$ cat src/rtl/ws2811_pkg.sv
// Shared FSM state type and default timing for the WS2811 serial transmitter.
package ws2811_pkg;

  typedef enum logic [1:0] {
    IDLE,
    LOAD,
    SEND,
    LATCH
  } state_t;

  localparam int DEF_NUM_LEDS        = 50;
  localparam int DEF_BIT_CYCLES      = 63;
  localparam int DEF_T0H_CYCLES      = 20;
  localparam int DEF_T1H_CYCLES      = 40;
  localparam int DEF_RESET_CYCLES    = 2750;
  localparam int DEF_PREFETCH_CYCLES = 32;

endpackage

$ cat src/rtl/ws2811_bit_encoder.sv
// Shapes one WS2811 bit: dout high for T0H/T1H cycles, low until BIT_CYCLES; bit_done on the last cycle.
// A start on the bit_done cycle chains the next bit with no gap; no backpressure.
module ws2811_bit_encoder #(
  parameter int BIT_CYCLES = 63,
  parameter int T0H_CYCLES = 20,
  parameter int T1H_CYCLES = 40
) (
  input  logic clk,
  input  logic rst_n,
  input  logic start,
  input  logic bit_val,
  output logic dout,
  output logic bit_done
);

  localparam int W = $clog2(BIT_CYCLES + 1);

  logic         active;
  logic         val;
  logic [W-1:0] cnt;

  assign bit_done = active && (cnt == W'(BIT_CYCLES - 1));
  // Decoded from flops so an async reset drops the line immediately, mid-bit included.
  assign dout     = active && (cnt < (val ? W'(T1H_CYCLES) : W'(T0H_CYCLES)));

  always_ff @(posedge clk or negedge rst_n) begin
    if (!rst_n) begin
      active <= 1'b0;
      val    <= 1'b0;
      cnt    <= '0;
    end else if (start) begin
      active <= 1'b1;
      val    <= bit_val;
      cnt    <= '0;
    end else if (bit_done) begin
      active <= 1'b0;
      cnt    <= '0;
    end else if (active) begin
      cnt    <= cnt + W'(1);
    end
  end

endmodule

$ cat src/rtl/ws2811_transmitter.sv
// WS2811 frame transmitter: prefetch, NUM_LEDS x 24 bits, then a low latch gap. Colour
// order is RGB, or GRB when WS2811_GRB_EN is defined. enable is only looked at in IDLE and at latch exit.
module ws2811_transmitter
  import ws2811_pkg::*;
#(
  parameter int NUM_LEDS        = DEF_NUM_LEDS,
  parameter int BIT_CYCLES      = DEF_BIT_CYCLES,
  parameter int T0H_CYCLES      = DEF_T0H_CYCLES,
  parameter int T1H_CYCLES      = DEF_T1H_CYCLES,
  parameter int RESET_CYCLES    = DEF_RESET_CYCLES,
  parameter int PREFETCH_CYCLES = DEF_PREFETCH_CYCLES
) (
  input  logic       clk,
  input  logic       rst_n,
  input  logic       enable,
  input  logic [7:0] red,
  input  logic [7:0] green,
  input  logic [7:0] blue,
  output logic [7:0] ledindex,
  output logic       dout,
  output logic       busy,
  output logic       frame_done
);

  localparam int MAXC = (RESET_CYCLES > PREFETCH_CYCLES) ? RESET_CYCLES : PREFETCH_CYCLES;
  localparam int CW   = $clog2(MAXC + 1);

  if (!(T0H_CYCLES > 0 && T0H_CYCLES < T1H_CYCLES && T1H_CYCLES < BIT_CYCLES)) begin : g_bad_bit_timing
    $error("ws2811_transmitter: need 0 < T0H_CYCLES < T1H_CYCLES < BIT_CYCLES");
  end
  if (!(24 * BIT_CYCLES >= PREFETCH_CYCLES && PREFETCH_CYCLES >= 1)) begin : g_bad_prefetch
    $error("ws2811_transmitter: need 1 <= PREFETCH_CYCLES <= 24*BIT_CYCLES");
  end
  if (!(NUM_LEDS >= 1 && NUM_LEDS <= 256 && RESET_CYCLES >= 1)) begin : g_bad_frame
    $error("ws2811_transmitter: need 1 <= NUM_LEDS <= 256 and RESET_CYCLES >= 1");
  end

  state_t        state, state_nxt;
  logic [CW-1:0] cnt;
  logic [4:0]    bit_idx;
  logic [7:0]    pix, nxt_pix;
  logic [23:0]   sr, word;
  logic          enc_start, enc_bit, pix_start, bit_done;

`ifdef WS2811_GRB_EN
  assign word = {green, red, blue};
`else
  assign word = {red, green, blue};
`endif

  assign nxt_pix    = (state == LOAD) ? 8'd0 : pix + 8'd1;
  assign busy       = (state != IDLE);
  assign frame_done = (state == LATCH) && (cnt == CW'(RESET_CYCLES - 1));

  always_ff @(posedge clk or negedge rst_n) begin
    if (!rst_n) state <= IDLE;
    else        state <= state_nxt;
  end

  always_comb begin
    state_nxt = state;
    enc_start = 1'b0;
    enc_bit   = sr[23];
    pix_start = 1'b0;
    case (state)
      IDLE:  if (enable) state_nxt = LOAD;
      LOAD: begin
        if (cnt == CW'(PREFETCH_CYCLES - 1)) begin
          state_nxt = SEND;
          enc_start = 1'b1;
          enc_bit   = word[23];
          pix_start = 1'b1;
        end
      end
      SEND: begin
        if (bit_done) begin
          if (bit_idx != 5'd23) begin
            enc_start = 1'b1;
          end else if (pix != 8'(NUM_LEDS - 1)) begin
            enc_start = 1'b1;
            enc_bit   = word[23];
            pix_start = 1'b1;
          end else begin
            state_nxt = LATCH;
          end
        end
      end
      LATCH: if (frame_done) state_nxt = enable ? LOAD : IDLE;
      default: state_nxt = IDLE;
    endcase
  end

  always_ff @(posedge clk or negedge rst_n) begin
    if (!rst_n) begin
      cnt      <= '0;
      bit_idx  <= '0;
      pix      <= '0;
      sr       <= '0;
      ledindex <= '0;
    end else begin
      if (state_nxt != state)                  cnt <= '0;
      else if (state == LOAD || state == LATCH) cnt <= cnt + CW'(1);

      // ledindex runs one pixel ahead so the colour source has a full pixel time to settle.
      if (pix_start) begin
        sr       <= {word[22:0], 1'b0};
        bit_idx  <= '0;
        pix      <= nxt_pix;
        ledindex <= (nxt_pix == 8'(NUM_LEDS - 1)) ? 8'd0 : nxt_pix + 8'd1;
      end else if (enc_start) begin
        sr       <= {sr[22:0], 1'b0};
        bit_idx  <= bit_idx + 5'd1;
      end
    end
  end

  ws2811_bit_encoder #(
    .BIT_CYCLES (BIT_CYCLES),
    .T0H_CYCLES (T0H_CYCLES),
    .T1H_CYCLES (T1H_CYCLES)
  ) u_enc (
    .clk      (clk),
    .rst_n    (rst_n),
    .start    (enc_start),
    .bit_val  (enc_bit),
    .dout     (dout),
    .bit_done (bit_done)
  );

endmodule

$ cat config.mk
export PLATFORM = ihp-sg13g2
export DESIGN_NAME = ws2811_transmitter
export DESIGN_NICKNAME = d
export VERILOG_FILES = /design/src/rtl/ws2811_pkg.sv /design/src/rtl/ws2811_bit_encoder.sv /design/src/rtl/ws2811_transmitter.sv
export SDC_FILE = /design/constraint.sdc
export NUM_CORES = 1
export LEC_CHECK = 0
export ABC_AREA = 1
export BUFFER_PORTS_ARGS = -buffer_cell sg13g2_buf_2
export CORE_MARGIN = 25
export CORE_UTILIZATION = 35
export DETAILED_ROUTE_END_ITERATION = 12
export PLACE_DENSITY = 0.54
export SLEW_MARGIN = 20
export SYNTH_ARGS = -nofsm -noshare
export SYNTH_HDL_FRONTEND = slang
export SYNTH_SLANG_ARGS = --single-unit
$ cat constraint.sdc
create_clock -name clk -period 2.6 [get_ports clk]
set_input_delay 0.13 -clock clk [delete_from_list [all_inputs] [get_ports clk]]
set_output_delay 0.13 -clock clk [all_outputs]
set_load 0.01 [all_outputs]
### Yosys cells after proc, flatten, opt, wreduce, memory -nomap -nowiden

Index checks and enable logic that the tools add are counted.

* register bits after elaboration: 67
* input bits: 27
* output and inout port bits: 11
* word-level logic and storage cells: 70

* add/subtract/negate cells: 5
* magnitude comparators: 1
* eq/ne operators: 10
* muxes and demuxes: 35
* reduce and logical (&&, ||, !) cells: 10

Operators by type and width (number)
* $mux 24: 2
* $mux 12: 2
* $mux 6: 4
* $add 8x1->8 const B: 2
* $mux 8: 2
* $mux 1: 13
* $add 12x1->12 const B: 1
* $eq 12x12->1 const B: 1
* $eq 12x5->1 const B: 1
* $mux 2: 6
* $mux 5: 2
* $eq 8x6->1 const B: 1
* $ne 8x6->1 const B: 1
* $pmux 2 s4: 1
* $reduce_bool 2->1: 4
* $add 6x1->6 const B: 1
* $eq 6x6->1 const B: 1
* $lt 6x6->1: 1
* $pmux 1 s2: 3
* $add 5x1->5 const B: 1
* $ne 5x5->1 const B: 1
* $eq 2x2->1 const B: 2
* $logic_and 1x1->1: 3
* $reduce_bool 3->1: 1
* 4 further kinds: 4

### Longest topological paths before layout

Gate-level depths: netlist of the first run.

* depth in word-level cells: 7
* gate-level depth with buffers: 12
* mapped depth without buffers: 12

### By module

From an unflattened synthesis of the first run, not the netlist that was laid out.

* cell total of the unflattened synthesis: 427
* area total of the unflattened synthesis: 6307.8 um2

By module, submodules not included
* ws2811_transmitter: instances 1, cells each 371, area each 5491.4 um2
* ws2811_bit_encoder: instances 1, cells each 56, area each 816.4 um2

### Worst setup path before layout of the first run

No wires, ideal clock.

* path kind: reg2reg
* from: register state[0]
* to: register sr[19]
* library setup time: 0.118 ns
* arrival time: 1.207 ns
* required time: 2.482 ns
* slack: 1.275 ns
* stages on the path, launching flop included: 12
* buffers on the path: 2
* clock period less this slack: 1.325 ns
* cell sequence: dfrbpq_1 > nand2_2 > nor2b_2 > and2_2 > nand3_1 > inv_2 > a21oi_2 > buf_8 > nor2_2 > buf_8 > nand2_2 > nand2_1

* cells in the longest elaborated chain, start to end: 3

RTL lines
* from (decl): RTL line ws2811_transmitter.sv:38 `state_t state, state_nxt;`
* from (signal assigned): RTL line ws2811_transmitter.sv:57 `else state <= state_nxt;`
* $eq 2x2->1 / $eq 2x1->1 (equally long branches): RTL line ws2811_transmitter.sv:65 `case (state)`
* $pmux 1 s2: RTL line ws2811_transmitter.sv:65
* $mux 24 / $reduce_bool 2->1 (equally long branches)
* to (signal assigned): RTL line ws2811_transmitter.sv:106 `sr <= {word[22:0], 1'b0};`
* to (signal assigned): RTL line ws2811_transmitter.sv:111 `sr <= {sr[22:0], 1'b0};`
* to (decl): RTL line ws2811_transmitter.sv:42 `logic [23:0] sr, word;`

Parallel ways exist; a longest one is shown, timed or not.
A chain may end at the register's enable or synchronous reset.

### Worst setup path after layout of the first run

* from: register state[0]
* to: register sr[21]

The elaborated chain is that of the path after synthesis.

==> results of run 1 <==
-- final timing paths --
kind	start	endpoint	slack, ns	cells after the start
worst max-delay path	state[0]	sr[21]	0.88	11
worst min-delay path	enable	state[0]	0.1	5
worst max register to register	state[0]	sr[21]	0.88	11
worst min register to register	ledindex[4]	ledindex[4]	0.29	2
max in group asynchronous	rst_n	sr[7]	1.44	5
min in group asynchronous	rst_n	cnt[10]	0.37	2
-- logic make-up after synthesis --
family	Yosys count	synth area share (%)
compound gates	53	8.614
xor+xnor	14	3.332
buf+inv	41	5.384
flops	66	53.01
simple gates	217	29.66
-- layout by cell type (no fill, tap or decap) --
| cell type | n |
|---|---|
| buf_4 | 1 |
| nand2_2 | 24 |
| a21oi_2 | 1 |
| inv_2 | 2 |
| a21o_1 | 1 |
| o21ai_1 | 21 |
| inv_1 | 43 |
| buf_8 | 16 |
| nor2b_2 | 1 |
| nor2_1 | 37 |
| a21oi_1 | 10 |
| nor3_1 | 12 |
| nand2_1 | 95 |
| nor2b_1 | 8 |
| nor2_2 | 1 |
| nand2b_1 | 3 |
| dfrbpq_1 | 66 |
| xor2_1 | 2 |
| nand3b_1 | 1 |
| nand4_1 | 6 |
| dlygate4sd3_1 | 25 |
| buf_1 | 24 |
| and2_2 | 1 |
| buf_2 | 37 |
| nor3_2 | 2 |
| nand3_1 | 26 |
| a22oi_1 | 20 |
| xnor2_1 | 12 |
-- critical path, cell delays in order, from the launching register on --
cell	delay (ns)
dfrbpq_1	0.26
nand2_2	0.09
nor2b_2	0.08
and2_2	0.15
nand3_1	0.19
inv_2	0.08
a21oi_2	0.05
buf_1	0.16
nor2_2	0.15
buf_1	0.26
nand2_2	0.08
nand2_1	0.05
-- final cells by class --
type	count	area share, %
flip-flops and latches	66	44.11
clock buffers	17	5.347
multi-input cells	284	34.63
repair buffers	86	12.52
inverters	31	2.351
clock inverters	14	1.040
-- per-stage QoR --
step	cell area, µm²	hold slack [ns]	std cells
finish	7330	0.09693	498
global route	7330	0.09593	498
CTS	7314	0.005181	497
detailed placement	6454	0.2856	442
global placement	6454	0.2779	442
floorplan	6100	0.2270	391
-- metal layers --
layer   vias to the layer above  routed length (µm)
Metal5                        -                   0
Metal3                       22                4764
Metal4                        0                  66
Metal2                     1225                6006
Metal1                     1540                   -
-- sequential cells by signal, summed over array words and instances, names as in the netlist --
register	cells
bit_idx	5
cnt	12
ledindex	8
pix	8
sr	23
state	2
u_enc.active	1
u_enc.cnt	6
u_enc.val	1
-- power by group through the flow --
stage	registers (W)	clock network, W	logic (W)
after detailed placement	0.00132	0	0.0000311
after global placement	0.00132	0	0.0000311
final	0.00131	0.000783	0.0000531
after CTS	0.00131	0.000801	0.0000533
after floorplan	0.00132	0	0.000000431
after global routing	0.00131	0.000851	0.0000577
==> results by group, run 1 <==
Global route
  – Largest net degree at the start of global routing: 17
  – Metal3 Use GR: 7.658%
  – Metal2 usage: 12.18%
  – Vias in the first global route: 2973
  – Total GRT Usage: 4.834%
  – Metal4 Use GR: 0%
  – Initial antenna violation count: 0
  – Remaining Overflow, GRT: 0
  – First-pass GRT wire length: 18.39 mm
  – GRT busiest layer: Metal2

CTS
  – CTS Buffer Depth: 2
  – PostCTS Resize Cnt: 0
  – Clock Sinks: 66
  – CTS root buf: buf_4
  – CTS tree: built
  – Hold-fix buffers, CTS: 24
  – Inserted Clock Buffers: 17
  – Clock latency on the worst-skew pair: 0.34 ns
  – Reg clk slew, reported paths: roughly 0.030 ns
  – CTS H-tree depth: 4
  – Postcts setup bufs: 0

Routing
  – Total Wirelength: 10.84 mm
  – Iter 0 DRT Violations: 150
  – First drt pass iteration count: 4
  – Post-route ant nets: 0
  – Routed vias/inst: 5.596
  – Drt drc: 0
  – WL/cell: between 20 and 25 µm
  – Via count: 2787

Pwr
  – Combinational share of power: 2.5%
  – Switching portion of total power: 15.11%
  – Pwr/cell area: 292.4 nW/µm²
  – Overall Power: approximately 0.0021 W
  – Max VDD drop: between 6 and 7 mV
  – Pleak: 636.9 nW
  – Pint: 0.001819 W
  – Clock power frac: 36.5%
  – Reg power frac: 61.0%
  – NetSw: 0.0003239 W

Synthesis
  – Register bit total from synthesis: 66
  – Primary FF master, synth: dfrbpq_1
  – Biggest area consumer among synthesized cells: dfrbpq_1
  – Avg Inst Size Synth: 15.60 µm²
  – Yosys warns: 1
  – Sequential share of the synthesized area: 53.01%
  – Most frequent cells after synthesis: 95 x nand2_1, 66 x dfrbpq_1, 37 x nor2_1, 29 x inv_1, 26 x nand3_1
  – Synth area leaders: dfrbpq_1 53%, nand2_1 11%, nor2_1 4.4%, nand2_2 4.3%, nand3_1 3.9%
  – Count leader, synth: nand2_1
  – Mapped Cells: 391
  – Distinct cells, synth: 27
  – Synth top area share: 53.01%
  – Syn_nets: 418
  – Post-Syn Area: 6100 µm²

Floorplanning
  – Core area: about 17000 µm²
  – Initial Util: 36.09%
  – # IOs: 38
  – Die height: 182.0 µm
  – Site Rows: 34
  – Die area: 33130 µm²
  – Die Width: about 180 µm
  – N_taps: 0

STA
  – Pins over their fanout limit: 1
  – Setup TNS Final: 0 ns
  – Slew Limit Fails: 0
  – Fin worst setup slack: 0.8838 ns
  – Final period util: 66.01%
  – Hold Vio Cnt, Final: 0
  – Final min period: 1.716 ns
  – Worst slew pin tran: 0.3097 ns
  – Setup Viol. Count Final: 0
  – Slew HR: 87.65%
  – Setup Skew: 0.004933 ns
  – RSZ-0062 raised after global routing: no
  – Max Clk Rate: 582.7 MHz

Worst setup path
  – CP required: about 2.8 ns
  – Crit-path max FO: 8
  – Crit. End Element: register
  – CP arrival: 1.94 ns
  – Critical path class: reg -> reg
  – CP startpoint kind: register

Finish
  – Fin nets: between 500 and 600
  – Multi-input gate area: 2538 µm²
  – Post-layout util: a little over two fifths
  – Syn-to-layout area delta: 20.17%
  – Reg area: 3233 µm²
  – Fillcell total: about 1000
  – Ant. Diodes: 0
  – Share of cells above drive strength 1: 17.27%

Outcome
  – Violated checks: max-fanout violations
  – Status: complete, but fails checks

Placement
  – RePlAce Congestion: 0.5055
  – Dpl ws: 0.8738 ns
  – Detailed Place HPWL: 8.194 mm
  – Port Buffers: 37

Hold path
  – Min-delay worst type: in -> reg

Flow run
  – Max cap viols: 0
Note: power is estimated with default switching activity, not from simulation.
==> run 2: changes to the inputs <==
- PLACE_DENSITY: 0.54 -> 0.56
- clock period: 2.6 -> 1.4 ns (I/O delays scaled with it)
==> results by group, run 2 (synthesized netlist as in run 1, its figures left out) <==
Floorplanning
  – Die height: 182.0 µm (unchanged)
  – Die Width: 182.0 µm (unchanged)
  – # IOs: 38 (unchanged)
  – Initial Util: 36.09% (unchanged)
  – Core area: 16900 µm² (unchanged)
  – N_taps: 0 (unchanged)
  – Site Rows: 34 (unchanged)
  – Die area: 33130 µm² (unchanged)

Worst setup path
  – Critical path class: reg -> reg
  – Crit-path max FO: 8 (unchanged)
  – CP arrival: 1.51 ns (-0.43 ns)
  – CP startpoint kind: register
  – Crit. End Element: register
  – CP required: 1.62 ns (-1.20 ns)

CTS
  – CTS H-tree depth: 4 (unchanged)
  – Reg clk slew, reported paths: 0.03 ns (about the same)
  – Clock latency on the worst-skew pair: 0.33 ns (about the same)
  – CTS root buf: buf_4
  – CTS tree: built
  – Inserted Clock Buffers: 17 (unchanged)
  – Clock Sinks: 66 (unchanged)
  – CTS Buffer Depth: 2 (unchanged)

STA
  – Setup TNS Final: 0 ns (unchanged)
  – Slew HR: 90.91% (+3.3 points)
  – Final period util: 92.41% (+26 points)
  – Slew Limit Fails: 0 (unchanged)
  – Hold slack: 0.05717 ns (-0.03976 ns)
  – Final min period: 1.294 ns (-0.4224 ns)
  – Hold Vio Cnt, Final: 0 (unchanged)
  – Max Clk Rate: 772.9 MHz (+33%)
  – Pins over their fanout limit: 1 (unchanged)
  – Worst slew pin tran: 0.2279 ns (-0.08179 ns)
  – Setup Skew: 0.004315 ns (-0.0006183 ns)
  – Setup Viol. Count Final: 0 (unchanged)
  – RSZ-0062 raised after global routing: yes

Finish
  – Commonest cells after routing, fill and taps aside: 92 x nand2_1, 64 x dfrbpq_1, 45 x buf_2, 45 x buf_1, 41 x inv_1
  – Syn-to-layout area delta: 30.25%
  – Most common cell after layout, fill and taps aside: nand2_1
  – Ant. Diodes: 0 (unchanged)
  – Largest reg by FF count: sr
  – Fin nets: 558 (+8.8%)
  – Largest register FFs: 23 (unchanged)
  – Regs by FF count: sr: 23 flops, cnt: 12 flops
  – Share of cells above drive strength 1: 23.39% (+6.1 points)
  – Fillcell total: 1029 (-1.2%)

Placement
  – RePlAce Congestion: 0.5042 (-0.26%)
  – Port Buffers: 37 (unchanged)
  – Detailed Place HPWL: 8.560 mm (+4.5%)

Pwr
  – NetSw: 0.0005980 W (+85%)
  – Switching portion of total power: 15.03% (-0.080 points)
  – Clock power frac: 36.4% (about the same)
  – Reg power frac: 61.0% (about the same)
  – Pleak: 607.3 nW (-4.6%)
  – Combinational share of power: 2.6% (about the same)
  – Pwr/cell area: 500.8 nW/µm² (+71%)
  – Pint: 0.003380 W (+86%)
  – Max VDD drop: 10.59 mV (+67%)

Global route
  – Vias in the first global route: 3185 (+7.1%)
  – First-pass GRT wire length: 18.66 mm (+1.5%)
  – Total GRT Usage: 4.849% (+0.015 points)
  – Largest net degree at the start of global routing: 17 (unchanged)
  – Remaining Overflow, GRT: 0 (unchanged)
  – Initial antenna violation count: 0 (unchanged)

Routing
  – Iter 0 DRT Violations: 118 (-21%)
  – Drt drc: 0 (unchanged)
  – WL Metal4: 28 µm (-58%)
  – Post-route ant nets: 0 (unchanged)
  – Wire length on Metal2: 6.390 mm (+6.4%)
  – WL/cell: 20.91 µm (-3.9%)
  – Routed vias/inst: 5.449 (-2.6%)
  – Total Wirelength: 11.35 mm (+4.8%)
  – Via count: 2959 (+6.2%)
  – Metal3 Wirelength: 4.933 mm (+3.5%)
  – First drt pass iteration count: 4 (unchanged)

Outcome
  – Violated checks: max-fanout violations
  – Status: complete, but fails checks

Hold path
  – Min-delay worst type: in -> reg

Flow run
  – Max cap viols: 0 (unchanged)
run 2: cell count changes in the layout (fill, tap and decap cells not counted), sizes merged:
cell	delta
buf	+45
run 2: cell type report:
type                    instances  area, µm²  area share (%)
repair buffers                131       1457           18.34
flip-flops and latches         66       3237           40.74
multi-input cells             284       2607           32.82
inverters                      31      176.0           2.215
clock buffers                  17      391.9           4.933
clock inverters                14      76.20          0.9591
run 2: final timing paths:
kind | start | to | slack [ns] | depth (start not counted)
setup / recovery | state[0] | sr[5] | 0.11 | 10
setup reg to reg | state[0] | sr[5] | 0.11 | 10
max in group asynchronous | rst_n | sr[17] | 0.66 | 4
min in group asynchronous | rst_n | cnt[8] | 0.30 | 2
hold / removal | enable | state[0] | 0.06 | 5
hold reg to reg | sr[10] | sr[11] | 0.29 | 2
run 2: per-stage QoR:
stage,setup WS [ns],cells,power [W],instance area (µm²),util (%)
6_report,0.1062,543,0.003979,7945,47.01
4_1_cts,0.02465,537,0.004013,7769,45.96
3_3_place_gp,0.02888,481,0.002512,6887,40.75
2_1_floorplan,0.07483,391,0.002454,6100,-
3_5_place_dp,0.01018,481,0.002512,6887,40.75
5_1_grt,-0.02626,543,0.004107,7945,47.01
run 2: per-layer routing:
metal	vias to the layer above	GRT usage, %	part of all wire, %
Metal5	-	0	0
Metal4	0	0	0.25
Metal3	12	7.700	43
Metal2	1311	12.19	56
Metal1	1636	-	-
run 2: worst max-delay path, cell delays in order (launching register included):
cell	delay (ns)
dfrbpq_1	0.22
nand2_2	0.08
nor2b_2	0.06
and2_2	0.13
nand3_1	0.13
buf_2	0.12
nand2_2	0.06
buf_4	0.12
buf_4	0.12
a22oi_1	0.08
nand2_1	0.04
run 2: timing repair:
item                       4_1_cts  5_1_grt
setup endpoints to repair        1       65
hold buffers                    25        0
resized for setup                1       28
hold endpoints to repair        25        0
setup buffers                    0        6
pin swaps                        0        5
run 2: power by group through the flow:
| stage | sequential, W | combinational, W | clock [W] |
|---|---|---|---|
| 2_1_floorplan | 0.00245 | 0.000000767 | 0 |
| 3_3_place_gp | 0.00245 | 0.0000605 | 0 |
| 3_5_place_dp | 0.00245 | 0.0000605 | 0 |
| 4_1_cts | 0.00243 | 0.000103 | 0.00148 |
| 5_1_grt | 0.00243 | 0.000110 | 0.00157 |
| 6_report | 0.00243 | 0.000102 | 0.00145 |
==> run 3: changes to the inputs <==
- clock period: 1.4 -> 1.1 ns (I/O delays scaled with it)
==> results by group, run 3 (synthesized netlist as in run 1, its figures left out) <==
Finish
  – Ant. Diodes: 0 (unchanged)
  – Most common cell after layout, fill and taps aside: buf_1
  – Share of cells above drive strength 1: 34.06% (+11 points)
  – Fin nets: 658 (+18%)
  – Largest reg by FF count: sr
  – Post-Layout Cell Count: 643 (+18%)
  – Largest register FFs: 23 (unchanged)
  – Commonest cells after routing, fill and taps aside: 119 x buf_1, 63 x nand2_1, 59 x dfrbpq_1
  – Post-layout util: 55.82% (+8.8 points)
  – Regs by FF count: sr: 23 flops, cnt: 12 flops
  – Syn-to-layout area delta: 54.67%

STA
  – Fin worst setup slack: -0.1928 ns (-0.2991 ns)
  – Max Clk Rate: 773.5 MHz (about the same)
  – Final min period: 1.293 ns (-0.0009260 ns)
  – Hold Vio Cnt, Final: 0 (unchanged)
  – Setup TNS Final: -7.474 ns (-7.474 ns)
  – Pins over their fanout limit: 1 (unchanged)
  – Slew HR: 90.44% (-0.47 points)
  – Final period util: 117.5% (+25 points)
  – Setup Skew: 0.01502 ns (+0.01071 ns)
  – Setup Viol. Count Final: 64 (+64)
  – Slew Limit Fails: 0 (unchanged)
  – Hold slack: 0.03264 ns (-0.02452 ns)
  – Worst slew pin tran: 0.2397 ns (+0.01177 ns)
  – RSZ-0062 raised after global routing: yes

Routing
  – First drt pass iteration count: 4 (unchanged)
  – Routed vias/inst: 5.187 (-4.8%)
  – Total Wirelength: 13.13 mm (+16%)
  – Via count: 3335 (+13%)
  – Post-route ant nets: 0 (unchanged)
  – WL/cell: 20.42 µm (-2.3%)
  – Drt drc: 0 (unchanged)
  – Iter 0 DRT Violations: 125 (+5.9%)

Placement
  – RePlAce Congestion: 0.5071 (+0.58%)
  – Port Buffers: 37 (unchanged)
  – Placed cells: 550 (+14%)
  – Detailed Place HPWL: 9.219 mm (+7.7%)

Global route
  – Remaining Overflow, GRT: 0 (unchanged)
  – Initial antenna violation count: 0 (unchanged)
  – First-pass GRT wire length: 21.43 mm (+15%)
  – Largest net degree at the start of global routing: 17 (unchanged)
  – Vias in the first global route: 3534 (+11%)
  – Total GRT Usage: 5.496% (+0.65 points)

Outcome
  – Violated checks: max-fanout violations, negative setup slack
  – Status: complete, but fails checks

CTS
  – CTS Buffer Depth: 2 (unchanged)
  – CTS root buf: buf_4
  – Clock Sinks: 66 (unchanged)
  – Inserted Clock Buffers: 17 (unchanged)
  – Reg clk slew, reported paths: 0.03 ns (about the same)
  – Clock latency on the worst-skew pair: 0.34 ns (about the same)
  – CTS tree: built
  – CTS H-tree depth: 4 (unchanged)

Hold path
  – Min-delay worst type: in -> reg

Worst setup path
  – Critical path class: reg -> reg
  – Crit-path max FO: 8 (unchanged)
  – CP arrival: 1.51 ns (about the same)
  – CP startpoint kind: register
  – CP required: 1.32 ns (-0.30 ns)
  – Crit. End Element: register

Floorplanning
  – Site Rows: 34 (unchanged)
  – Initial Util: 36.09% (unchanged)
  – N_taps: 0 (unchanged)
  – Die height: 182.0 µm (unchanged)
  – Core area: 16900 µm² (unchanged)
  – Die Width: 182.0 µm (unchanged)
  – # IOs: 38 (unchanged)
  – Die area: 33130 µm² (unchanged)

Flow run
  – Max cap viols: 0 (unchanged)

Pwr
  – Overall Power: 0.005093 W (+28%)
  – Pwr/cell area: 539.8 nW/µm² (+7.8%)
  – Max VDD drop: 10.03 mV (-5.3%)
  – Pleak: 547.5 nW (-9.9%)
-- run 3: critical path, stage by stage (launching register included) --
cell and delay [ns]:
dfrbpq_1 0.19, nand3_1 0.10, nand2b_2 0.13, nor3_2 0.17, a21oi_2 0.15, buf_8 0.11, buf_1 0.08, buf_8 0.09
a22oi_1 0.08, nand2_1 0.07
-- run 3: metal layers --
layer   global-route usage, %  vias up  routed length [µm]
Metal1                      -     1839                   -
Metal2                  14.75     1444                7618
Metal3                  7.949       52                5249
Metal5                      0        -                   0
Metal4                0.08066        0                 261
-- run 3: layout make-up --
class,count,area [µm²]
clock buffers,17,391.9
clock inverters,14,76.20
fillers,910,7468
inverters,31,212.3
multi-input cells,284,2836
flip-flops and latches,66,3246
repair buffers,231,2673
-- run 3: final timing paths --
| check | startpoint | to | slack [ns] | depth (start not counted) |
|---|---|---|---|---|
| max | u_enc.active | sr[13] | -0.19 | 9 |
| min | enable | state[0] | 0.03 | 5 |
| max reg2reg | u_enc.active | sr[13] | -0.19 | 9 |
| min reg2reg | sr[15] | sr[16] | 0.29 | 2 |
| max in group asynchronous | rst_n | sr[7] | 0.32 | 4 |
| min in group asynchronous | rst_n | ledindex[7] | 0.32 | 2 |
-- run 3: power breakdown --
group	internal [W]	total, W	switching, W
Sequential	0.00309	0.00309	0
Combinational	0.0000804	0.000132	0.0000517
Clock	0.00113	0.00187	0.000736
-- run 3: what timing repair did --
| item | in CTS | in global routing |
|---|---|---|
| setup buffers | 48 | 20 |
| gates resized for setup | 87 | 59 |
| hold endpoints to repair | 27 | 0 |
| cloned | 0 | 0 |
| pin swaps | 31 | 37 |
| hold buffers | 25 | 0 |
| endpoints found under the setup margin | 65 | 68 |
-- run 3: stage by stage --
step / setup slack (ns) / instance area [µm²]
6_report: -0.1928 / 9435
4_1_cts: -0.1965 / 9181
3_5_place_dp: -0.1530 / 7454
5_1_grt: -0.3061 / 9435
3_3_place_gp: -0.1315 / 7454
2_1_floorplan: -0.1810 / 6158
